The PDK used here is ASAP7 with modified .lib files: the timing, capacitance and power values were changed, while the .lef, .gds and wire RC files are unchanged. All results below are for the modified .lib, and differ from what the original PDK gives.

===== config.mk =====
export PLATFORM = asap7
export DESIGN_NAME = pwm_peripheral
export DESIGN_NICKNAME = d
export VERILOG_FILES = /design/src/rtl/pwm_pkg.sv /design/src/rtl/pwm_timebase.sv /design/src/rtl/pwm_peripheral.sv
export SDC_FILE = /design/constraint.sdc
export NUM_CORES = 1
export LEC_CHECK = 0
export BC_NLDM_LIB_FILES = /design/modified/asap7sc7p5t_AO_RVT_FF_nldm_211120.lib /design/modified/asap7sc7p5t_INVBUF_RVT_FF_nldm_220122.lib /design/modified/asap7sc7p5t_OA_RVT_FF_nldm_211120.lib /design/modified/asap7sc7p5t_SIMPLE_RVT_FF_nldm_211120.lib /design/modified/asap7sc7p5t_SEQ_RVT_FF_nldm_220123.lib
export BUFFER_PORTS_ARGS = -buffer_cell BUFx2_ASAP7_75t_R
export CAP_MARGIN = 20
export CORE_MARGIN = 1
export CORE_UTILIZATION = 42
export CORNER = BC
export CTS_CLUSTER_DIAMETER = 30
export DETAILED_ROUTE_END_ITERATION = 8
export GPL_TIMING_DRIVEN = 0
export MAX_ROUTING_LAYER = M5
export PLACE_DENSITY = 0.64
export SLEW_MARGIN = 20
export SYNTH_ARGS = -nofsm -noshare
export SYNTH_HDL_FRONTEND = slang
export SYNTH_SLANG_ARGS = --single-unit

===== constraint.sdc =====
# times in ps, capacitances in fF
create_clock -name clk -period 399 [get_ports clk]
set_clock_uncertainty 5 [all_clocks]
set_input_delay 59.85 -clock clk [delete_from_list [all_inputs] [get_ports clk]]
set_output_delay 59.85 -clock clk [all_outputs]
set_load 0.5 [all_outputs]

===== src/rtl/pwm_pkg.sv =====
// PWM peripheral shared types and constants.
// Imported by the timebase and the peripheral top.
package pwm_pkg;

    localparam int CLK_DIV_DEF = 13;
    localparam int PWM_BITS    = 8;
    localparam int NUM_CH      = 16;

    localparam logic [PWM_BITS-1:0] DUTY_FULL = 8'hFF;

    typedef logic [PWM_BITS-1:0] pwm_cnt_t;
    typedef logic [NUM_CH-1:0]   pwm_ch_t;

    // 0xFF is promoted to 100 % so the top code gives no low step.
    function automatic logic pwm_level(
        input pwm_cnt_t cnt,
        input pwm_cnt_t duty
    );
        return (duty == DUTY_FULL) || (cnt < duty);
    endfunction

endpackage


===== src/rtl/pwm_timebase.sv =====
// Clock prescaler plus 8-bit PWM period counter.
// Tick marks the last clk of each counter step; wrap marks 255 -> 0.
module pwm_timebase
    import pwm_pkg::*;
#(
    parameter int CLK_DIV = CLK_DIV_DEF
) (
    input  logic     clk,
    input  logic     rst_n,
    output pwm_cnt_t o_count,
    output logic     o_tick,
    output logic     o_wrap
);

    localparam logic [15:0] DIV_LAST = 16'(CLK_DIV - 1);

    logic [15:0] r_pre;
    pwm_cnt_t    r_count;
    logic        w_tick;
    logic        w_wrap;

    assign w_tick = (r_pre == DIV_LAST);
    assign w_wrap = w_tick && (r_count == '1);

    always_ff @(posedge clk or negedge rst_n) begin
        if (!rst_n) begin
            r_pre   <= '0;
            r_count <= '0;
        end else begin
            r_pre <= w_tick ? 16'd0 : r_pre + 16'd1;
            if (w_tick) begin
                r_count <= r_count + 8'd1;
            end
        end
    end

    assign o_count = r_count;
    assign o_tick  = w_tick;
    assign o_wrap  = w_wrap;

endmodule


===== src/rtl/pwm_peripheral.sv =====
// 16-channel PWM peripheral with shared, period-shadowed duty.
// All outputs are registered; enables take effect one clk later.
module pwm_peripheral
    import pwm_pkg::*;
#(
    parameter int CLK_DIV = CLK_DIV_DEF
) (
    input  logic       clk,
    input  logic       rst_n,
    input  logic [7:0] en_reg_out_7_0,
    input  logic [7:0] en_reg_out_15_8,
    input  logic [7:0] en_reg_pwm_7_0,
    input  logic [7:0] en_reg_pwm_15_8,
    input  logic [7:0] pwm_duty_cycle,
    output logic [7:0] out_7_0,
    output logic [7:0] out_15_8,
    output logic       period_start
);

    if (CLK_DIV < 1 || CLK_DIV > 65535) begin : g_bad_div
        $error("pwm_peripheral: CLK_DIV must be within 1..65535");
    end

    pwm_cnt_t w_count;
    logic     w_tick;
    logic     w_wrap;
    logic     w_level;
    pwm_ch_t  w_en_out;
    pwm_ch_t  w_en_pwm;
    pwm_ch_t  w_next;

    pwm_cnt_t r_shadow;
    pwm_ch_t  r_out;
    logic     r_wrap_q;
    logic     r_period_start;

    pwm_timebase #(
        .CLK_DIV (CLK_DIV)
    ) u_timebase (
        .clk     (clk),
        .rst_n   (rst_n),
        .o_count (w_count),
        .o_tick  (w_tick),
        .o_wrap  (w_wrap)
    );

    assign w_en_out = {en_reg_out_15_8, en_reg_out_7_0};
    assign w_en_pwm = {en_reg_pwm_15_8, en_reg_pwm_7_0};
    assign w_level  = pwm_level(w_count, r_shadow);
    assign w_next   = w_en_out & (~w_en_pwm | {NUM_CH{w_level}});

    // period_start trails the wrap by one clk to line up with r_out.
    always_ff @(posedge clk or negedge rst_n) begin
        if (!rst_n) begin
            r_shadow       <= '0;
            r_out          <= '0;
            r_wrap_q       <= 1'b0;
            r_period_start <= 1'b0;
        end else begin
            if (w_tick && w_wrap) begin
                r_shadow <= pwm_duty_cycle;
            end
            r_wrap_q       <= w_tick && w_wrap;
            r_period_start <= r_wrap_q;
            r_out          <= w_next;
        end
    end

    assign out_7_0      = r_out[7:0];
    assign out_15_8     = r_out[15:8];
    assign period_start = r_period_start;

endmodule


===== asap7_excerpts/config.mk =====
# From asap7/config.mk (excerpt)
# The design's config.mk overrides what is set with ?=.
export DONT_USE_CELLS          = *x1p*_ASAP7* *xp*_ASAP7*
export DONT_USE_CELLS          += SDF* ICG*
export IO_PLACER_H             ?= M4
export IO_PLACER_V             ?= M5
export PLACE_DENSITY ?= 0.60
export MIN_ROUTING_LAYER       ?= M2
export MIN_CLK_ROUTING_LAYER   ?= M4
export MAX_ROUTING_LAYER       ?= M7

===== asap7_excerpts/tech.lef =====
# From asap7/lef/asap7_tech_1x_201209.lef (excerpt)
LAYER M1
  TYPE ROUTING ;
  DIRECTION VERTICAL ;
  PITCH 0.036 ;
  WIDTH 0.018 ;
END M1
LAYER M2
  TYPE ROUTING ;
  DIRECTION HORIZONTAL ;
  WIDTH 0.018 ;
  PITCH 0.045 0.036 ;
END M2
LAYER M3
  TYPE ROUTING ;
  DIRECTION VERTICAL ;
  PITCH 0.036 ;
  WIDTH 0.018 ;
END M3
LAYER M4
  TYPE ROUTING ;
  DIRECTION HORIZONTAL ;
  PITCH 0.048 ;
  WIDTH 0.024 ;
END M4
LAYER M5
  TYPE ROUTING ;
  DIRECTION VERTICAL ;
  PITCH 0.048 ;
  WIDTH 0.024 ;
END M5
LAYER M6
  TYPE ROUTING ;
  DIRECTION HORIZONTAL ;
  PITCH 0.064 ;
  WIDTH 0.032 ;
END M6
LAYER M7
  TYPE ROUTING ;
  DIRECTION VERTICAL ;
  PITCH 0.064 ;
  WIDTH 0.032 ;
  TYPE ROUTING ;
  DIRECTION VERTICAL ;
END M7
# From asap7/lef/asap7sc7p5t_28_R_1x_220121a.lef (excerpt)
SITE asap7sc7p5t
  CLASS CORE ;
  SIZE 0.054 BY 0.270 ;
END asap7sc7p5t

===== asap7_excerpts/setRC.tcl =====
# From asap7/setRC.tcl (excerpt)
# Resistance in kohm and capacitance in fF, per um of wire. Final timing uses extracted values instead.
set_layer_rc -layer M2 -resistance 4.62311E-02 -capacitance 1.84542E-01
set_layer_rc -layer M3 -resistance 3.63251E-02 -capacitance 1.53955E-01
set_layer_rc -layer M4 -resistance 2.03083E-02 -capacitance 1.89434E-01
set_layer_rc -layer M5 -resistance 1.93005E-02 -capacitance 1.71593E-01
set_layer_rc -layer M6 -resistance 1.18619E-02 -capacitance 1.76146E-01
set_layer_rc -layer M7 -resistance 1.25311E-02 -capacitance 1.47030E-01
set_wire_rc -signal -resistance 3.23151E-02 -capacitance 1.73323E-01
set_wire_rc -clock -resistance 5.13971E-02 -capacitance 1.44549E-01

===== asap7_excerpts/modified/cells.lib =====
/* modified .lib: these are not the original PDK's values */
/* An excerpt, not the whole library; the values are the modified ones that the flow read. Cells:
   for some kinds of gate, the type with the most total area after synthesis of the first run. Some
   cells of the worst setup path after layout of the first run are included. Some of that path's
   arcs have their delay table, with only the index points near the path's slews and loads. The
   other tables are samples, cut to their first index points. Units and nominal conditions, the same
   in each file, are given once. Everything else is left out. */
/* /design/modified/asap7sc7p5t_AO_RVT_FF_nldm_211120.lib (modified) */
library (asap7sc7p5t_AO_RVT_FF_nldm_211120) {
  delay_model : table_lookup;
  capacitive_load_unit (1,ff);
  leakage_power_unit : "1pW";
  time_unit : "1ps";
  voltage_unit : "1V";
  nom_voltage : 0.77;
  lu_table_template (delay_template_7x7_x1) {
    variable_1 : input_net_transition;
    variable_2 : total_output_net_capacitance;
  }
  power_lut_template (power_template_7x7_x1) {
    variable_1 : input_transition_time;
    variable_2 : total_output_net_capacitance;
  }
  cell (AOI221x1_ASAP7_75t_R) {
    area : 0.20412;
    leakage_power () {
      value : 98.5351;
    }
    pin (Y) {
      direction : output;
      function : "(!A1 * !B1 * !C) + (!A1 * !B2 * !C) + (!A2 * !B1 * !C) + (!A2 * !B2 * !C)";
      timing () {
        related_pin : "A1";
        timing_sense : negative_unate;
        timing_type : combinational;
        cell_rise (delay_template_7x7_x1) {
          index_1 ("5, 10, 20");
          index_2 ("0.72, 1.44, 2.88");
          values ( \
            "14.3699, 18.2823, 25.9773", \
            "15.8003, 19.7621, 27.4898", \
            "17.9948, 22.2452, 30.1017" \
          );
        }
      }
      internal_power () {
        related_pin : "C";
        when : "(!A1 * !A2 * !B1 * !B2)";
        rise_power (power_template_7x7_x1) {
          index_1 ("5, 10, 20");
          index_2 ("0.72, 1.44, 2.88");
          values ( \
            "0.176776, 0.17893, 0.180794", \
            "0.172457, 0.174684, 0.175724", \
            "0.171924, 0.173567, 0.175474" \
          );
        }
      }
    }
    pin (A1) {
      direction : input;
      capacitance : 0.8098;
      rise_capacitance : 0.79564;
      fall_capacitance : 0.8098;
    }
    pin (A2) {
      direction : input;
      capacitance : 0.771658;
      rise_capacitance : 0.763375;
      fall_capacitance : 0.771658;
    }
    pin (B1) {
      direction : input;
      capacitance : 0.811788;
      rise_capacitance : 0.798849;
      fall_capacitance : 0.811788;
    }
    pin (B2) {
      direction : input;
      capacitance : 0.777874;
      rise_capacitance : 0.770197;
      fall_capacitance : 0.777874;
    }
    pin (C) {
      direction : input;
      capacitance : 0.791273;
      rise_capacitance : 0.791273;
      fall_capacitance : 0.790298;
    }
  }
}
/* /design/modified/asap7sc7p5t_INVBUF_RVT_FF_nldm_220122.lib (modified) */
library (asap7sc7p5t_INVBUF_RVT_FF_nldm_211120) {
  lu_table_template (delay_template_7x7_x1) {
    variable_1 : input_net_transition;
    variable_2 : total_output_net_capacitance;
  }
  cell (BUFx2_ASAP7_75t_R) {
    area : 0.0729;
    leakage_power () {
      value : 116.551;
    }
    pin (Y) {
      direction : output;
      function : "A";
      timing () {
        related_pin : "A";
        timing_sense : positive_unate;
        timing_type : combinational;
        cell_rise (delay_template_7x7_x1) {
          index_1 ("5, 10");
          index_2 ("1.44, 2.88, 5.76");
          values ( \
            "13.8596, 16.3575, 20.7867", \
            "15.525, 18.0165, 22.4483" \
          );
        }
      }
    }
    pin (A) {
      direction : input;
      capacitance : 0.571272;
      rise_capacitance : 0.571272;
      fall_capacitance : 0.570939;
    }
  }
  cell (INVx1_ASAP7_75t_R) {
    area : 0.04374;
    leakage_power () {
      value : 26.093;
    }
    pin (Y) {
      direction : output;
      function : "!A";
      timing () {
        related_pin : "A";
        timing_sense : negative_unate;
        timing_type : combinational;
        cell_rise (delay_template_7x7_x1) {
          index_1 ("5, 10, 20");
          index_2 ("0.72, 1.44, 2.88");
          values ( \
            "7.72209, 10.6583, 16.4079", \
            "9.9196, 13.1586, 18.8823", \
            "13.0295, 17.3319, 24.1115" \
          );
        }
      }
    }
    pin (A) {
      direction : input;
      capacitance : 0.464927;
      rise_capacitance : 0.464901;
      fall_capacitance : 0.464927;
    }
  }
}
/* /design/modified/asap7sc7p5t_OA_RVT_FF_nldm_211120.lib (modified) */
library (asap7sc7p5t_OA_RVT_FF_nldm_211120) {
  lu_table_template (delay_template_7x7_x1) {
    variable_1 : input_net_transition;
    variable_2 : total_output_net_capacitance;
  }
  cell (OA21x2_ASAP7_75t_R) {
    area : 0.10206;
    leakage_power () {
      value : 110.105;
    }
    pin (Y) {
      direction : output;
      function : "(A1 * B) + (A2 * B)";
      timing () {
        related_pin : "A1";
        timing_sense : positive_unate;
        timing_type : combinational;
        cell_rise (delay_template_7x7_x1) {
          index_1 ("5, 10");
          index_2 ("1.44, 2.88");
          values ( \
            "29.0354, 33.7333", \
            "31.7485, 36.4475" \
          );
        }
      }
    }
    pin (A1) {
      direction : input;
      capacitance : 0.439033;
      rise_capacitance : 0.433185;
      fall_capacitance : 0.439033;
    }
    pin (A2) {
      direction : input;
      capacitance : 0.460428;
      rise_capacitance : 0.460428;
      fall_capacitance : 0.460379;
    }
    pin (B) {
      direction : input;
      capacitance : 0.451788;
      rise_capacitance : 0.451788;
      fall_capacitance : 0.446769;
    }
  }
}
/* /design/modified/asap7sc7p5t_SIMPLE_RVT_FF_nldm_211120.lib (modified) */
library (asap7sc7p5t_SIMPLE_RVT_FF_nldm_250407) {
  lu_table_template (delay_template_7x7) {
    variable_1 : input_net_transition;
    variable_2 : total_output_net_capacitance;
  }
  power_lut_template (power_template_7x7) {
    variable_1 : input_transition_time;
    variable_2 : total_output_net_capacitance;
  }
  cell (AND3x1_ASAP7_75t_R) {
    area : 0.08748;
    cell_leakage_power : 53.5203;
    leakage_power () {
      value : 53.5203;
    }
    pin (Y) {
      direction : output;
      function : "(A * B * C)";
      timing () {
        related_pin : "A";
        timing_sense : positive_unate;
        timing_type : combinational;
        cell_rise (delay_template_7x7) {
          index_1 ("5, 10");
          index_2 ("0.72, 1.44, 2.88");
          values ( \
            "23.0895, 26.8422, 33.25", \
            "24.9303, 28.662, 35.06" \
          );
        }
      }
      internal_power () {
        related_pin : "C";
        rise_power (power_template_7x7) {
          index_1 ("5, 10");
          index_2 ("0.72, 1.44");
          values ( \
            "0.31867, 0.327324", \
            "0.309273, 0.317834" \
          );
        }
      }
    }
    pin (A) {
      direction : input;
      capacitance : 0.489991;
      rise_capacitance : 0.489316;
      fall_capacitance : 0.489991;
    }
    pin (B) {
      direction : input;
      capacitance : 0.459335;
      rise_capacitance : 0.459335;
      fall_capacitance : 0.450957;
    }
    pin (C) {
      direction : input;
      capacitance : 0.484063;
      rise_capacitance : 0.484063;
      fall_capacitance : 0.475108;
    }
  }
  cell (NAND2x1_ASAP7_75t_R) {
    area : 0.08748;
    cell_leakage_power : 64.2601;
    leakage_power () {
      value : 64.2601;
    }
    pin (Y) {
      direction : output;
      function : "(!A) + (!B)";
      timing () {
        related_pin : "A";
        timing_sense : negative_unate;
        timing_type : combinational;
        cell_rise (delay_template_7x7) {
          index_1 ("5, 10, 20");
          index_2 ("0.72, 1.44");
          values ( \
            "11.3998, 14.3431", \
            "13.8092, 16.7701", \
            "18.0726, 21.5956" \
          );
        }
      }
    }
    pin (A) {
      direction : input;
      capacitance : 1.14372;
      rise_capacitance : 1.14372;
      fall_capacitance : 1.10803;
    }
    pin (B) {
      direction : input;
      capacitance : 1.14538;
      rise_capacitance : 1.14368;
      fall_capacitance : 1.14538;
    }
  }
  cell (NOR2x1_ASAP7_75t_R) {
    area : 0.08748;
    cell_leakage_power : 58.2586;
    leakage_power () {
      value : 58.2586;
    }
    pin (Y) {
      direction : output;
      function : "(!A * !B)";
      timing () {
        related_pin : "A";
        timing_sense : negative_unate;
        timing_type : combinational;
        cell_rise (delay_template_7x7) {
          index_1 ("5, 10");
          index_2 ("0.72, 1.44");
          values ( \
            "10.5712, 13.5144", \
            "12.47, 15.5072" \
          );
        }
      }
    }
    pin (A) {
      direction : input;
      capacitance : 0.99139;
      rise_capacitance : 0.958003;
      fall_capacitance : 0.99139;
    }
    pin (B) {
      direction : input;
      capacitance : 1.00481;
      rise_capacitance : 1.00481;
      fall_capacitance : 1.00303;
    }
  }
  cell (OR3x1_ASAP7_75t_R) {
    area : 0.08748;
    cell_leakage_power : 76.447;
    leakage_power () {
      value : 76.447;
    }
    pin (Y) {
      direction : output;
      function : "(A) + (B) + (C)";
      timing () {
        related_pin : "C";
        timing_sense : positive_unate;
        timing_type : combinational;
        cell_fall (delay_template_7x7) {
          index_1 ("20, 40, 80");
          index_2 ("0.72, 1.44, 2.88");
          values ( \
            "29.9292, 33.3519, 39.0606", \
            "33.3476, 36.8834, 42.7569", \
            "38.6842, 42.3645, 48.411" \
          );
        }
      }
    }
    pin (A) {
      direction : input;
      capacitance : 0.516419;
      rise_capacitance : 0.516419;
      fall_capacitance : 0.515449;
    }
    pin (B) {
      direction : input;
      capacitance : 0.484418;
      rise_capacitance : 0.475153;
      fall_capacitance : 0.484418;
    }
    pin (C) {
      direction : input;
      capacitance : 0.510552;
      rise_capacitance : 0.500199;
      fall_capacitance : 0.510552;
    }
  }
  cell (OR5x1_ASAP7_75t_R) {
    area : 0.11664;
    pin (Y) {
      direction : output;
      function : "(A) + (B) + (C) + (D) + (E)";
      timing () {
        related_pin : "E";
        timing_sense : positive_unate;
        timing_type : combinational;
        cell_fall (delay_template_7x7) {
          index_1 ("20, 40, 80");
          index_2 ("2.88, 5.76, 11.52");
          values ( \
            "56.4452, 67.8108, 87.5532", \
            "59.6583, 71.0662, 90.8192", \
            "64.0328, 75.6032, 95.5972" \
          );
        }
      }
    }
    pin (A) {
      direction : input;
      capacitance : 0.448199;
      rise_capacitance : 0.448199;
      fall_capacitance : 0.446694;
    }
    pin (B) {
      direction : input;
      capacitance : 0.412758;
      rise_capacitance : 0.403756;
      fall_capacitance : 0.412758;
    }
    pin (C) {
      direction : input;
      capacitance : 0.411174;
      rise_capacitance : 0.401736;
      fall_capacitance : 0.411174;
    }
    pin (D) {
      direction : input;
      capacitance : 0.411495;
      rise_capacitance : 0.401324;
      fall_capacitance : 0.411495;
    }
    pin (E) {
      direction : input;
      capacitance : 0.443703;
      rise_capacitance : 0.432884;
      fall_capacitance : 0.443703;
    }
  }
  cell (TIEHIx1_ASAP7_75t_R) {
    area : 0.04374;
    cell_leakage_power : 0.648635;
    leakage_power () {
      value : 0.648635;
    }
    pin (H) {
      direction : output;
      function : "1";
    }
  }
  cell (XOR2x2_ASAP7_75t_R) {
    area : 0.16038;
    cell_leakage_power : 211.345;
    leakage_power () {
      value : 211.345;
    }
    pin (Y) {
      direction : output;
      function : "(A * !B) + (!A * B)";
      timing () {
        related_pin : "B";
        timing_sense : non_unate;
        timing_type : combinational;
        cell_rise (delay_template_7x7) {
          index_1 ("10, 20");
          index_2 ("1.44, 2.88");
          values ( \
            "38.3421, 42.3069", \
            "42.812, 46.7733" \
          );
        }
      }
    }
    pin (A) {
      direction : input;
      capacitance : 0.736911;
      rise_capacitance : 0.679852;
      fall_capacitance : 0.736911;
    }
    pin (B) {
      direction : input;
      capacitance : 0.800488;
      rise_capacitance : 0.800488;
      fall_capacitance : 0.795648;
    }
  }
}
/* /design/modified/asap7sc7p5t_SEQ_RVT_FF_nldm_220123.lib (modified) */
library (asap7sc7p5t_SEQ_RVT_FF_nldm_220123) {
  lu_table_template (delay_template_7x7) {
    variable_1 : input_net_transition;
    variable_2 : total_output_net_capacitance;
  }
  power_lut_template (passive_power_template_7x1) {
    variable_1 : input_transition_time;
  }
  cell (DFFASRHQNx1_ASAP7_75t_R) {
    area : 0.37908;
    leakage_power () {
      value : 184.951;
    }
    pin (QN) {
      direction : output;
      function : "IQN";
      timing () {
        related_pin : "CLK";
        timing_sense : non_unate;
        timing_type : rising_edge;
        cell_fall (delay_template_7x7) {
          index_1 ("20, 40");
          index_2 ("2.88, 5.76");
          values ( \
            "62.3409, 74.0906", \
            "67.3888, 79.148" \
          );
        }
      }
    }
    pin (CLK) {
      direction : input;
      capacitance : 0.407553;
      rise_capacitance : 0.407553;
      fall_capacitance : 0.407396;
      internal_power () {
        when : "(!D * !RESETN * !SETN * !QN)";
        rise_power (passive_power_template_7x1) {
          index_1 ("5, 10, 20");
          values ( \
            "0.30774, 0.303287, 0.298974" \
          );
        }
      }
    }
    pin (D) {
      direction : input;
      capacitance : 0.504977;
      rise_capacitance : 0.504977;
      fall_capacitance : 0.502614;
    }
    pin (RESETN) {
      direction : input;
      capacitance : 0.650356;
      rise_capacitance : 0.650356;
      fall_capacitance : 0.648245;
    }
    pin (SETN) {
      direction : input;
      capacitance : 0.943213;
      rise_capacitance : 0.941309;
      fall_capacitance : 0.943213;
    }
    ff (IQN,IQNN) {
      clear : "!SETN";
      clocked_on : "CLK";
      next_state : "!D";
      preset : "!RESETN";
    }
  }
}

The following results are with the modified .lib, not the original.
Word-level counts from Yosys, hierarchy flattened
Index checks and enable logic that the tools add are counted.
W data, S select, Z words.
{"block": "word_totals", "input_bits": 42, "wordCells": 19, "regBits": 50, "output_inout_bits": 17}
{"block": "classes", "n_mux": 1, "n_addsub": 2, "reduce_logical": 3, "bitwise_logic": 3, "order_cmp": 1, "n_eq_ne": 3}
{"operator": "$add A16 B1 Y16 const B", "count": 1}
{"operator": "$and A16 B16 Y16", "count": 1}
{"operator": "$eq A16 B4 Y1 const B", "count": 1}
{"operator": "$eq A8 B8 Y1 const B", "count": 2}
{"operator": "$mux W16", "count": 1}
{"operator": "$not A16 Y16", "count": 1}
{"operator": "$or A16 B16 Y16", "count": 1}
{"operator": "$add A8 B1 Y8 const B", "count": 1}
{"operator": "$lt A8 B8 Y1", "count": 1}
{"operator": "$logic_and A1 B1 Y1", "count": 2}
{"operator": "$logic_or A1 B1 Y1", "count": 1}

Depth between registers and ports, before layout
Gate-level depths: netlist of the first run.
{"block": "depth", "ltp_word": 4, "depth_mapped": 7, "mapped_depth_nobuf": 5}

By module
Synthesis of the first run repeated with hierarchy kept, for this count alone.
{"block": "unflattened", "hier_cells": 247, "area_unflattened_um2": 37.194}
{"module": "pwm_peripheral", "area_each_um2": 21.068, "cells_each": 155, "instances": 1}
{"module": "pwm_timebase", "area_each_um2": 16.125, "cells_each": 92, "instances": 1}

Worst setup path before layout of the first run
Ideal clock, no wire load.
{"block": "synth_timing", "path_kind": "reg2reg", "start": "register u_timebase.r_pre[0]", "end": "register u_timebase.r_pre[15]", "t_arrival_ps": 298.8, "setup_slack_ps": 77.0, "period_less_slack_ps": 322.0, "path_stages_with_launch": 6, "path_buffers": 0, "path_cell_list": "DFFASRHQNx1 > OR5x1 > OR5x1 > OR5x1 > OR3x1 > XOR2x2"}
{"block": "synth_via", "elab_chain_len": 2, "word_cells_on_any_way": 3, "cone_classes": "add/sub (1); eq/ne (1); mux (1)"}
{"item": "start, declared", "line": "pwm_timebase.sv:17", "text": "logic [15:0] r_pre;"}
{"item": "start signal, assigned", "line": "pwm_timebase.sv:30", "text": "r_pre <= w_tick ? 16'd0 : r_pre + 16'd1;"}
{"item": "$add A16 B1 Y16 / $eq A16 B4 Y1 (equally long branches)", "line": "pwm_timebase.sv:30, pwm_timebase.sv:22"}
{"item": "$mux W16 (*)", "line": "pwm_timebase.sv:30"}
Mark *: on every way between the ends. The rest lies on a longest branch, timed or not.
A chain may end at the register's enable or synchronous reset.

Worst setup path in the final report of the first run
Same ends and word-level chain as after synthesis.

Use of the excerpt's cells after synthesis of the first run
{"cell": "DFFASRHQNx1", "count": 50, "area_um2": 18.954}
{"cell": "AOI221x1", "count": 16, "area_um2": 3.266}
{"cell": "AND3x1", "count": 34, "area_um2": 2.974}
{"cell": "INVx1", "count": 44, "area_um2": 1.925}
{"cell": "XOR2x2", "count": 12, "area_um2": 1.925}
{"cell": "NAND2x1", "count": 11, "area_um2": 0.962}
{"cell": "OA21x2", "count": 9, "area_um2": 0.919}
{"cell": "OR3x1", "count": 10, "area_um2": 0.875}
{"cell": "BUFx2", "count": 10, "area_um2": 0.729}
{"cell": "OR5x1", "count": 5, "area_um2": 0.583}
{"cell": "NOR2x1", "count": 3, "area_um2": 0.262}
{"cell": "TIEHIx1", "count": 1, "area_um2": 0.044}
{"cell": "types not in the excerpt (11)", "count": 44, "area_um2": 5.088}
{"cell": "all cells", "count": 249, "area_um2": 38.506}

Slew, load and delay along the final worst setup path of the first run
Loads are pin plus wire capacitance. Wire resistance can move a delay away from a plain table lookup.
{"block": "layout_launch", "path_kind": "reg2reg", "launch_clock_arrival_ps": 44.0}
{"cell": "DFFASRHQNx1", "arc": "CLK -> QN", "edges": "rise -> fall", "input_wire_delay_ps": 0.0, "in_slew_ps": 32.8, "load_fF": 4.33, "arc_delay_ps": 71.1, "out_arrival_ps": 115.1}
{"cell": "OR5x1", "arc": "E -> Y", "edges": "fall -> fall", "input_wire_delay_ps": 0.7, "in_slew_ps": 43.7, "load_fF": 2.96, "arc_delay_ps": 60.2, "out_arrival_ps": 176.1}
{"cell": "OR5x1", "arc": "E -> Y", "edges": "fall -> fall", "input_wire_delay_ps": 0.4, "in_slew_ps": 32.0, "load_fF": 3.34, "arc_delay_ps": 60.0, "out_arrival_ps": 236.4}
{"cell": "OR5x1", "arc": "E -> Y", "edges": "fall -> fall", "input_wire_delay_ps": 0.5, "in_slew_ps": 34.7, "load_fF": 3.27, "arc_delay_ps": 60.1, "out_arrival_ps": 296.9}
{"cell": "OR3x1", "arc": "C -> Y", "edges": "fall -> fall", "input_wire_delay_ps": 0.5, "in_slew_ps": 34.4, "load_fF": 0.85, "arc_delay_ps": 33.0, "out_arrival_ps": 330.4}
{"cell": "XOR2x2", "arc": "B -> Y", "edges": "fall -> rise", "input_wire_delay_ps": 0.1, "in_slew_ps": 12.8, "load_fF": 0.77, "arc_delay_ps": 37.8, "out_arrival_ps": 368.2}
{"block": "layout_capture", "t_arrival_ps": 368.3, "t_required_ps": 421.6, "setup_slack_ps": 53.3}

The following results are with the modified .lib, not the original.
==> flow_results.org, run 1 <==
** Detailed routing
- After detailed routing, the wire length on M2 is 263 um.
- Iteration-0 DRC count of the detailed router :: a little over 90
- Number of routed nets with antenna violations :: 0
- Routed length on M3 :: between 300 and 400 um
- Detailed-route wire length :: 688 um
- Number of vias in the routed layout :: approximately 2.6k
- After detailed routing, the number of remaining DRC violations is 0.
- Dividing the detail-routed wire length by the instance count gives between 1.5 and 2 um.
- Detailed-routed wire length on M4 :: roughly 54 um
- Before antenna repair, the detailed router went through 3 iterations.
- Dividing the detail-routed via count by the number of cells gives around 6.

** Logic synthesis
- Cell area after synthesis :: between 30 and 40 um2
- After technology mapping, the gate count stands at 249.
- Mean instance size in the synthesized netlist :: 0.155 um2
- Number of library cell types mapped by synthesis :: 23
- In this run, synthesis produced a sequential element count of 50.
- Of the synthesized area, sequential elements account for between 40% and 50%.
- Summed over its instances, the top area cell type makes up 49.2% of the synthesized netlist area.
- Number of warnings issued by yosys :: 1
- The synthesized design spends more area on one cell type than any other, namely DFFASRHQNx1_ASAP7_75t_R.
- Main area contributors after synthesis :: DFFASRHQNx1_ASAP7_75t_R (49%), AOI221x1_ASAP7_75t_R (8.5%), AND3x1_ASAP7_75t_R (7.7%)

** Die
- 59 I/O pins were placed.
- Die width :: 11.6 um
- Initial core utilization :: between 40% and 50%
- The die is between 10 and 15 um tall.
- Number of rows in the core area :: 35
- Total die area :: roughly 130 um2
- The core region is 89.8 um2.

** Worst setup path
- Worst Reg-to-Reg Cells :: 5
- The critical path is of the flop to flop type.
- Along the worst path, the maximum fanout reaches 6.
- The worst register-to-register path has a setup slack of 53 ps.
- Critical path arrival :: between 300 and 400 ps
- The worst setup path is launched from a flop.
- Endpoint of the lowest-slack register-to-register path :: u_timebase.r_pre[15]$_DFF_PN0_
- The worst setup path is captured at a flop.
- Launch point of the worst reg-to-reg path :: u_timebase.r_pre[0]$_DFF_PN0_
- Required @ worst endpoint :: between 400 and 500 ps

** Outcome
- The flow ran to the end, and the final reports show no timing, DRC or antenna violations.

** Power and ir drop
- Summed over all cells, the static leakage comes to ~23 nW.
- Power spread over the standard cell area amounts to roughly 4400 mW/mm2.
- Across the VDD grid, the largest voltage drop is between 1.5 and 2 mV.

** GRT
- Wire length of the first global-routing pass :: ~1.2 mm
- Entering global routing, the biggest net connects 51 pins.
- For this run, the total global-route usage over all layers was measured as under 10%.
- The via count of the first global-routing pass came to around 2.6k.
- Summed over all layers, the global routing overflow is 0.

** Cells and area
- In the final design database the tool counted 405 nets.
- Most common cell after layout, fill and taps aside :: BUFx2_ASAP7_75t_R
- Commonest cells after routing, fill and taps aside :: BUFx2_ASAP7_75t_R (73), DFFASRHQNx1_ASAP7_75t_R (50), TIEHIx1_ASAP7_75t_R (50), INVx1_ASAP7_75t_R (45), AND3x1_ASAP7_75t_R (34)
- The finished layout holds between 400 and 500 standard cells, fillers aside.
- Number of antenna diodes :: 0
- From synthesis to final layout, the design area changed by 23.4%.
- The post-route netlist has between 30% and 40% of its cells at a drive strength greater than 1.

** Timing
- Number of hold violations in the final report :: 0
- The worst pin sits at a relative slew slack of between 50% and 60%.
- Setup TNS :: 0 ps
- The max-slew violation count came to 0.
- Pin slew with the least headroom to its limit :: between 150 and 200 ps
- Setup repair after global routing left no endpoint under its margin.
- The worst path in the final design needs a cycle of around 350 ps, including I/O delays and setup.
- Fraction of the cycle the final worst path needs :: 86.6%
- Derived from the worst setup path, the maximum achievable clock frequency is slightly below 3 GHz.
- Final number of setup-violating endpoints :: 0

** Clock tree
- Clk Latency, worst-skew pair :: approximately 44 ps
- Clock-pin slew on the worst setup and hold paths :: about 33 ps
- TritonCTS Sinks :: 50
- Number of buffers between clock root and the deepest sink :: 2
- Post-CTS Setup Inserts :: 0
- The tree is rooted in a BUFx2_ASAP7_75t_R.
- TritonCTS built the clock tree.
- In this run the number of H-tree levels came out at 2.
- Buffers inserted during clock tree synthesis total 5.
- Gates resized during post-CTS repair numbered 0.
- Quantity of hold-fixing buffers added after cts :: 0

** Place
- In this run the tool buffered the top-level ports with 58 buffer cells.
- DP HPWL :: about 520 um
- The number of placed instances, taps included, is between 400 and 500.
- The congestion estimate from routability-driven global placement came to between 0.5 and 0.6.

** Flow run
- Max-cap violation count :: 0

** Min path
- The worst hold path belongs to the class input port to async pin.
==> worst max-delay path by stage <==
stage                                              from                             end  slack (ps)  cells after the start
after floorplan           u_timebase.r_pre[0]$_DFF_PN0_  u_timebase.r_pre[15]$_DFF_PN0_          77                      5
after global placement    u_timebase.r_pre[0]$_DFF_PN0_  u_timebase.r_pre[15]$_DFF_PN0_          63                      5
after detailed placement  u_timebase.r_pre[0]$_DFF_PN0_  u_timebase.r_pre[15]$_DFF_PN0_          61                      5
after CTS                 u_timebase.r_pre[0]$_DFF_PN0_  u_timebase.r_pre[15]$_DFF_PN0_          53                      5
after global routing      u_timebase.r_pre[0]$_DFF_PN0_  u_timebase.r_pre[15]$_DFF_PN0_          43                      5
final                     u_timebase.r_pre[0]$_DFF_PN0_  u_timebase.r_pre[15]$_DFF_PN0_          53                      5
==> layer usage <==
metal / vias to the layer above / share of wire [%] / GRT usage [%]
M1: 1024 / - / -
M2: 1400 / 38 / 14.3
M3: 106 / 50 / 13.8
M4: 30 / 7.8 / 2.02
M5: 0 / 3.8 / 1.79
M6: 0 / 0 / -
M7: - / 0 / -
==> report_power, final <==
group	total, W	internal [W]	switching (W)
logic	0.0000284	0.0000137	0.0000147
registers	0.000110	0.000109	0.000000660
clock network	0.0000719	0.0000190	0.0000529
total	0.000210	0.000142	0.0000683
==> area by class of cell <==
type	count	area, um2
fillers	500	42.3
clock buffers	5	0.365
inverters	44	1.92
plain buffers	10	0.729
multi-input cells	144	16.9
well taps	70	2.04
clock inverters	3	0.233
tie cells	50	2.19
repair buffers	58	4.23
flip-flops and latches	50	19.0
==> synthesized netlist by cell type (all sizes together) <==
| cell type | number |
|---|---|
| OA211 | 3 |
| AOI221 | 16 |
| XOR2 | 12 |
| DFFASRHQN | 50 |
| TIEHI | 1 |
| AOI21 | 1 |
| NAND2 | 11 |
| AO22 | 1 |
| OAI21 | 6 |
| AND2 | 9 |
| OR3 | 10 |
| XNOR2 | 7 |
| NOR2 | 3 |
| AND4 | 3 |
| INV | 44 |
| OR4 | 6 |
| OA22 | 2 |
| OR5 | 5 |
| OA21 | 9 |
| AND3 | 34 |
| NAND3 | 2 |
| BUF | 10 |
| OR2 | 4 |
==> stage by stage <==
stage               util [%]  hold WS (ps)  instance area, um2  worst slack, ps  total power, W
floorplan                  -          33.4                40.6             77.0        0.000125
global placement        52.2          35.2                46.9             62.6        0.000141
detailed placement      52.2          35.2                46.9             61.5        0.000142
CTS                     52.9          19.1                47.5             52.6        0.000213
global route            52.9          16.8                47.5             43.2        0.000220
finish                  52.9          19.8                47.5             53.3        0.000210
==> flip-flops by register name, summed over array words and instances (netlist names) <==
name and cells:
r_out 16, r_wrap_q 1, r_shadow 8, period_start 1
u_timebase.o_count 8, u_timebase.r_pre 16
==> critical path, cell delays in order (launching register included) <==
cell and delay [ps]:
DFFASRHQNx1_ASAP7_75t_R 71, OR5x1_ASAP7_75t_R 60, OR5x1_ASAP7_75t_R 60, OR5x1_ASAP7_75t_R 60
OR3x1_ASAP7_75t_R 33, XOR2x2_ASAP7_75t_R 38
==> logic make-up after synthesis <==
family / after synthesis / synth area share [%]
other cells: 1 / 0.114
xor+xnor: 19 / 7.91
compound gates: 38 / 15.0
flops: 50 / 49.2
buf+inv: 54 / 6.89
simple gates: 87 / 20.9
Power figures use the tool's default switching activity.
==> run 2, diff against run 1 <==
--- a/config.mk
+++ b/config.mk
@@ -8,6 +8,7 @@
 export BC_NLDM_LIB_FILES = /design/modified/asap7sc7p5t_AO_RVT_FF_nldm_211120.lib /design/modified/asap7sc7p5t_INVBUF_RVT_FF_nldm_220122.lib /design/modified/asap7sc7p5t_OA_RVT_FF_nldm_211120.lib /design/modified/asap7sc7p5t_SIMPLE_RVT_FF_nldm_211120.lib /design/modified/asap7sc7p5t_SEQ_RVT_FF_nldm_220123.lib
 export BUFFER_PORTS_ARGS = -buffer_cell BUFx2_ASAP7_75t_R
 export CAP_MARGIN = 20
+export CORE_ASPECT_RATIO = 1.1
 export CORE_MARGIN = 1
 export CORE_UTILIZATION = 42
 export CORNER = BC
The following results are with the modified .lib, not the original.
==> run 2 against run 1 <==
Sequential power is essentially flat. Critical path type unchanged. Total power is 2.2% higher. Critical endpoint unchanged. Combinational power hardly changed. Clock-buffer cell count stayed put. Routed wire length is 4.4% lower. Highest routed layer unchanged.
==> flow_results.org, run 2 (same netlist as run 1, synthesis figures left out) <==
** Outcome
- The run finished with clean final reports.

** Timing
- The final critical-path share of the clock period was 85.8% (-0.83 points).
- The max-slew violation count is 0 (unchanged).
- The final period demand of the worst path was 342 ps (-3.31 ps).
- The worst-case setup margin in the final layout is 56.6 ps (+3.31 ps).
- The final-report hold violation count was 0 (unchanged).
- Slew HR :: 53.8% (+3.6 points)
- Setup TNS :: 0 ps (unchanged)
- Pin slew with the least headroom to its limit :: 148 ps (-11.6 ps)
- The highest attainable clock frequency came to 2.92 GHz (+0.97%).
- Final number of setup-violating endpoints :: 0 (unchanged)
- The smallest hold slack came to 17.5 ps (-2.31 ps).
- Setup repair after global routing left no endpoint under its margin.

** Place
- The sum of net half-perimeters after detailed placement came to 498 um (-5.0%).
- Port Buffer Count :: 58 (unchanged)
- The placed cell area came to 47.0 um2 (+0.12%).
- Post-placement setup slack :: 62.0 ps (+0.529 ps)
- The routability-driven placement congestion ratio came to 0.522 (-8.7%).

** Cells and area
- The final core utilization came to 54.0% (+1.1 points).
- Area taken by multi-input logic gates :: 16.9 um2 (unchanged)
- From synthesis to final layout, the design area changed by 23.7%.
- The library cell used most frequently in the layout, excluding fill and tap cells, is BUFx2_ASAP7_75t_R.
- The sequential cell area in the final layout is 19.0 um2 (unchanged).
- Filler cell count in the final layout :: 506 (+1.2%)
- Fraction of layout instances using a drive strength above 1 :: 33.5% (+0.27 points)
- Commonest cells after routing, fill and taps aside :: BUFx2_ASAP7_75t_R (73), DFFASRHQNx1_ASAP7_75t_R (50), TIEHIx1_ASAP7_75t_R (50), INVx1_ASAP7_75t_R (44), AND3x1_ASAP7_75t_R (34)
- Nets@finish :: 405 (unchanged)
- Largest regs :: r_out (16), u_timebase.r_pre (16)
- Number of antenna diodes :: 0 (unchanged)
- Post-route cell area :: 47.6 um2 (+0.25%)

** Clock tree
- Clock tree from TritonCTS :: done
- The count of H-tree levels built during CTS is 2 (unchanged).
- Number of resized instances in the post-cts repair step :: 0 (unchanged)
- Post-CTS Setup Inserts :: 0 (unchanged)
- The clock-pin slew reported for the worst setup and hold paths after clock tree synthesis is 34 ps (about the same).
- Clock tree synthesis selected as its root buffer the cell BUFx2_ASAP7_75t_R.
- Quantity of hold-fixing buffers added after cts :: 0 (unchanged)
- Total CTS buffers :: 5 (unchanged)
- The maximum count of clock buffers along a single path came to 2 (unchanged).
- The clock latency on the worst-skew pair came to 44 ps (about the same).
- TritonCTS Sinks :: 50 (unchanged)

** Worst setup path
- Classification of the worst setup path :: flop to flop
- The most numerous cell type found on the critical path is OR5x1_ASAP7_75t_R.
- The worst-case register-to-register setup slack was 57 ps (+3 ps).
- The critical path goes through OR5x1 > OR5x1 > OR5x1 > OR3x1 > XOR2x2.
- Cell with the largest stage delay on the worst path :: DFFASRHQNx1_ASAP7_75t_R
- The worst setup path is captured at a flop.
- CP peak stage delay :: 70 ps (about the same)
- The largest fanout of any net on the critical path came to 6 (unchanged).
- Worst Reg-to-Reg Cells :: 5 (unchanged)
- Critical path arrival :: 367 ps (-2 ps)
- Category of the worst setup path launch point :: flop
- The data required time at the worst endpoint was 423 ps (+2 ps).

** Power and ir drop
- Max VDD drop :: 1.75 mV (+12%)
- The static leakage is 23.5 nW (+0.22%).
- The power per standard cell area is 4510 mW/mm2 (+1.9%).

** GRT
- Wire length of the first global-routing pass :: 1.12 mm (-3.5%)
- Global routing usage summed across all routing layers :: 8.17% (-0.37 points)
- The overflow left after global routing was 0 (unchanged).
- The via count of the first global-routing pass came to 2463 (-4.2%).
- The largest net degree at the start of global routing came to 51 (unchanged).

** Die
- Die width :: 11.1 um (-3.8%)
- IO Count :: 59 (unchanged)
- Die Y-Extent :: 12.0 um (+4.0%)
- Number of rows in the core area :: 36 (+2.9%)
- The die area was 134 um2 (about the same).
- Floorplan core area :: 88.2 um2 (-1.8%)
- The effective utilization at floorplan was 43.7% (+0.79 points).

** Flow run
- The count of maximum capacitance violations came to 0 (unchanged).

** Detailed routing
- Routed vias/inst :: 5.76 (-2.4%)
- The post-detailed-route count of antenna-violating nets is 0 (unchanged).
- Iteration-0 DRC count of the detailed router :: 49 (-46%)
- The aggregate routed wire length is 658 um (-4.4%).
- The via count came to 2511 (-1.9%).
- Drt pass-1 iters :: 3 (unchanged)
- Number of remaining DRC errors :: 0 (unchanged)
- WL per Instance :: 1.51 um (-4.8%)

** Min path
- Counting instances, the worst hold path has a depth of 3.
- The tightest min-delay check is of the input port to flop type.
run 2: cell types whose count changed in the layout (fill, tap and decap cells not counted):
cell / change
INVx1_ASAP7_75t_R: -1
INVx5_ASAP7_75t_R: +1
run 2: worst paths after layout:
path	from	endpoint
worst max-delay path	u_timebase.r_pre[0]$_DFF_PN0_	u_timebase.r_pre[15]$_DFF_PN0_
worst min-delay path	en_reg_out_7_0[6]	r_out[6]$_DFF_PN0_
worst max register to register	u_timebase.r_pre[0]$_DFF_PN0_	u_timebase.r_pre[15]$_DFF_PN0_
worst min register to register	r_wrap_q$_DFF_PN0_	period_start$_DFF_PN0_
max in group asynchronous	rst_n	u_timebase.o_count[4]$_DFFE_PN0P_
min in group asynchronous	rst_n	u_timebase.r_pre[11]$_DFF_PN0_
run 2: metal layers:
metal | up-vias | wire length (um) | share of wire, % | global-route usage, %
M1 | 1024 | - | - | -
M2 | 1356 | 259 | 39 | 13.4
M3 | 103 | 323 | 49 | 13.2
M4 | 28 | 48 | 7.3 | 1.93
M5 | 0 | 26 | 4.0 | 1.92
M6 | 0 | 0 | 0 | -
M7 | - | 0 | 0 | -
run 2: critical path: cells and delay by family (launching register included):
family                    cells  cell delay (ps)
and+or+nand+nor               4              213
DFF                           1               70
xor gates and xnor gates      1               37
run 2: power by group:
| group | switching, W | internal [W] | total [W] |
|---|---|---|---|
| clock network | 0.0000566 | 0.0000201 | 0.0000767 |
| registers | 0.000000639 | 0.000109 | 0.000110 |
| logic | 0.0000145 | 0.0000137 | 0.0000283 |
run 2: metrics by stage:
step,instances,power [W]
3_3_place_gp,428,0.000141
6_report,436,0.000215
4_1_cts,436,0.000217
2_1_floorplan,298,0.000125
5_1_grt,436,0.000224
3_5_place_dp,428,0.000142
run 2: cell type report:
type	instances	share of cell area (%)
Buffer	10	1.53
Clock buffer	5	0.765
Clock inverter	3	0.612
Inverter	44	4.04
Multi-Input combinational cell	144	35.4
Sequential cell	50	39.8
Tap cell	72	4.41
Tie cell	50	4.59
Timing Repair Buffer	58	8.88
==> run 3, diff against run 2 <==
--- a/config.mk
+++ b/config.mk
@@ -10,13 +10,13 @@
 export CAP_MARGIN = 20
 export CORE_ASPECT_RATIO = 1.1
 export CORE_MARGIN = 1
-export CORE_UTILIZATION = 42
+export CORE_UTILIZATION = 29
 export CORNER = BC
 export CTS_CLUSTER_DIAMETER = 30
 export DETAILED_ROUTE_END_ITERATION = 8
 export GPL_TIMING_DRIVEN = 0
 export MAX_ROUTING_LAYER = M5
-export PLACE_DENSITY = 0.64
+export PLACE_DENSITY = 0.48
 export SLEW_MARGIN = 20
 export SYNTH_ARGS = -nofsm -noshare
 export SYNTH_HDL_FRONTEND = slang
The following results are with the modified .lib, not the original.
==> run 3 against run 2 <==
Setup slack better by 3.8 ps. Routed wire length up 6.2%. Via count down 0.12%. Die area up 36%. Critical path type unchanged. Utilization down 17 points. Non-clock buffer count unchanged. Combinational power about the same. Final cell count up 3.7%. Clock power up 17%. Worst hold slack better by 3.6 ps. Register-to-register slack better by 4 ps. Sequential share of layout area down 0.47 points.
==> flow_results.org, run 3 (same netlist as run 1, synthesis figures left out) <==
** Detailed routing
- Detailed-routed wire length on M4 :: 57 um (+19%)
- Routed length on M3 :: 339 um (+5.0%)
- Iteration-0 DRC count of the detailed router :: 42 (-14%)
- The post-detailed-route count of antenna-violating nets came to 0 (unchanged).
- WL per Instance :: 1.55 um (+2.5%)
- The iteration count of the initial detailed-routing pass came to 2 (-1).
- The aggregate routed wire length is 699 um (+6.2%).
- Routed vias/inst :: 5.55 (-3.7%)
- Number of vias in the routed layout :: 2508 (-0.12%)
- Number of remaining DRC errors :: 0 (unchanged)
- Wire length the detailed router placed on M2 :: 273 um (+5.4%)

** Timing
- Number of hold violations in the final report :: 0 (unchanged)
- Setup repair after global routing left no endpoint under its margin.
- Fraction of the cycle the final worst path needs :: 84.9% (-0.96 points)
- The number of failing setup endpoints in the final timing report is 0 (unchanged).
- The final period demand of the worst path was 339 ps (-3.85 ps).
- The relative slew slack came to 51.1% (-2.6 points).
- The worst-margin pin slew was 156 ps (+8.41 ps).
- The highest attainable clock frequency is 2.95 GHz (+1.1%).
- Total count of max-transition violations in the final report :: 0 (unchanged)
- The total negative slack for setup checks was 0 ps (unchanged).

** Die
- The height of the die is 14.1 um (+17%).
- Floorplan core area :: 130 um2 (+47%)
- The die area was 183 um2 (+36%).
- The number of core rows came to 44 (+22%).
- The effective utilization at floorplan was 29.7% (-14 points).
- Die width :: 13.0 um (+17%)
- IO Count :: 59 (unchanged)

** Cells and area
- The area of all placed cells without fillers was 48.2 um2 (+1.2%).
- Filler cell count in the final layout :: 696 (+38%)
- Nets@finish :: 405 (unchanged)
- Leaving out fill and tap cells, the most frequent cell in the layout is BUFx2_ASAP7_75t_R.
- Post-Route Utilization :: 37.2% (-17 points)
- In the final layout, the registers with the most flip-flops are r_out (16), u_timebase.r_pre (16).
- Commonest cells after routing, fill and taps aside :: BUFx2_ASAP7_75t_R (68), DFFASRHQNx1_ASAP7_75t_R (50), TIEHIx1_ASAP7_75t_R (50), INVx1_ASAP7_75t_R (45), AND3x1_ASAP7_75t_R (34)
- Number of antenna diodes :: 0 (unchanged)
- Layout-stage area growth over the synthesis result :: 25.2%
- The share of final-layout standard cells stronger than drive strength 1 came to 33.2% (-0.27 points).

** Worst setup path
- STA classifies the critical path startpoint as a flop.
- The endpoint identified for the worst register-to-register timing path is u_timebase.r_pre[15]$_DFF_PN0_.
- Cell with the largest stage delay on the worst path :: DFFASRHQNx1_ASAP7_75t_R
- Cells traversed along the worst timing path :: OR5x1 > OR5x1 > OR5x1 > OR3x1 > XOR2x2
- Maximum fanout along the worst path :: 6 (unchanged)
- Counting stages on the worst path, the most repeated cell is OR5x1_ASAP7_75t_R.
- Worst Reg-to-Reg Cells :: 5 (unchanged)
- Required @ worst endpoint :: 424 ps (about the same)
- The setup path with the least slack is of type flop to flop.
- Critical path arrival :: 364 ps (-3 ps)
- The worst-case register-to-register setup slack came to 60 ps (+4 ps).
- The worst setup path is captured at a flop.
- CP peak stage delay :: 67 ps (-3 ps)
- Broken down by cell family, the worst path's largest delay share belongs to simple AND/OR/NAND/NOR gates.
- Launch point of the worst reg-to-reg path :: u_timebase.r_pre[0]$_DFF_PN0_
- The combined buffer and inverter count along the critical path was 0 (unchanged).

** Power and ir drop
- The power per standard cell area came to 4720 mW/mm2 (+4.9%).
- The static leakage is 23.7 nW (+1.1%).
- The maximum ir drop on the vdd rail was 2.28 mV (+30%).

** Clock tree
- Number of buffers between clock root and the deepest sink :: 2 (unchanged)
- The clock net sink count was 50 (unchanged).
- The hold buffer count at cts was 0 (unchanged).
- The clock latency on the worst-skew pair was 46 ps (about the same).
- The tree is rooted in a BUFx4_ASAP7_75t_R.
- Number of H-tree branching levels :: 2 (unchanged)
- Clock tree from TritonCTS :: done
- The number of buffers added for setup after CTS was 0 (unchanged).
- Clock-pin slew on the worst setup and hold paths :: 20 ps (-14 ps)
- Total CTS buffers :: 5 (unchanged)
- The count of cells resized by post-cts repair is 0 (unchanged).

** GRT
- The largest net degree at the start of global routing was 51 (unchanged).
- The via count of the first global-routing pass came to 2519 (+2.3%).
- The overflow left after global routing is 0 (unchanged).
- Wire length of the first global-routing pass :: 1.18 mm (+5.2%)
- The global routing usage summed across all routing layers was 6.45% (-1.7 points).

** Min path
- Launch instance of the worst min-delay path :: en_reg_out_7_0[2]
- The number of stages on the worst hold path was 3 (unchanged).
- The tightest min-delay check is of the input port to flop type.
- Worst hold path endpoint :: r_out[2]$_DFF_PN0_

** Place
- DP HPWL :: 531 um (+6.8%)
- The number of buffer cells added on primary ports was 58 (unchanged).
- Last weighted congestion value of the routability-driven placer :: 0.524 (+0.40%)
- Placed cell areas :: 47.4 um2 (+0.99%)

** Flow run
- The count of maximum capacitance violations is 0 (unchanged).

** Outcome
- Outcome :: finished clean
## run 3: per-layer routing
| metal | global-route usage (%) | share of wire [%] | up-vias |
|---|---|---|---|
| M5 | 1.83 | 4.0 | 0 |
| M4 | 1.77 | 8.2 | 27 |
| M2 | 10.9 | 39 | 1364 |
| M1 | - | - | 1024 |
| M3 | 9.79 | 48 | 93 |
| M7 | - | 0 | - |
| M6 | - | 0 | 0 |
## run 3: worst max path at each step
stage                                  start                        endpoint  slack (ps)  cells past startpoint
6_report       u_timebase.r_pre[0]$_DFF_PN0_  u_timebase.r_pre[15]$_DFF_PN0_          60                      5
5_1_grt        u_timebase.r_pre[0]$_DFF_PN0_  u_timebase.r_pre[15]$_DFF_PN0_          50                      5
4_1_cts        u_timebase.r_pre[0]$_DFF_PN0_  u_timebase.r_pre[15]$_DFF_PN0_          59                      5
3_5_place_dp   u_timebase.r_pre[0]$_DFF_PN0_  u_timebase.r_pre[15]$_DFF_PN0_          62                      5
3_3_place_gp   u_timebase.r_pre[0]$_DFF_PN0_  u_timebase.r_pre[15]$_DFF_PN0_          62                      5
2_1_floorplan  u_timebase.r_pre[0]$_DFF_PN0_  u_timebase.r_pre[15]$_DFF_PN0_          77                      5
## run 3: power by group
part | internal, W | leakage, nW | switching [W]
combinational | 0.0000137 | 17.9 | 0.0000147
clock | 0.0000381 | 0.724 | 0.0000514
sequential | 0.000109 | 5.11 | 0.000000602
## run 3: metrics by stage
stage          hold WS (ps)  setup WS, ps  std cells  total power (W)
3_3_place_gp           33.8          61.7        444         0.000142
3_5_place_dp           34.1          61.9        444         0.000142
5_1_grt                20.0          49.6        452         0.000238
4_1_cts                20.3          58.9        452         0.000232
2_1_floorplan          33.4          77.0        298         0.000125
6_report               21.0          60.4        452         0.000228
## run 3: area by class of cell
cell class | instances | area [um2] | share of cell area (%)
clock inverter | 2 | 0.102 | 0.212
tie | 50 | 2.19 | 4.54
inverter | 44 | 1.92 | 3.99
clock buffer | 6 | 0.656 | 1.36
multi-input combinational | 144 | 16.9 | 35.0
tap | 88 | 2.57 | 5.32
sequential | 50 | 19.0 | 39.3
buffer | 10 | 0.729 | 1.51
timing repair buffer | 58 | 4.23 | 8.77
## run 3: worst min-delay path, cell delays in order
cell	delay, ps
BUFx2_ASAP7_75t_R	11
INVx1_ASAP7_75t_R	7
AOI221x1_ASAP7_75t_R	10
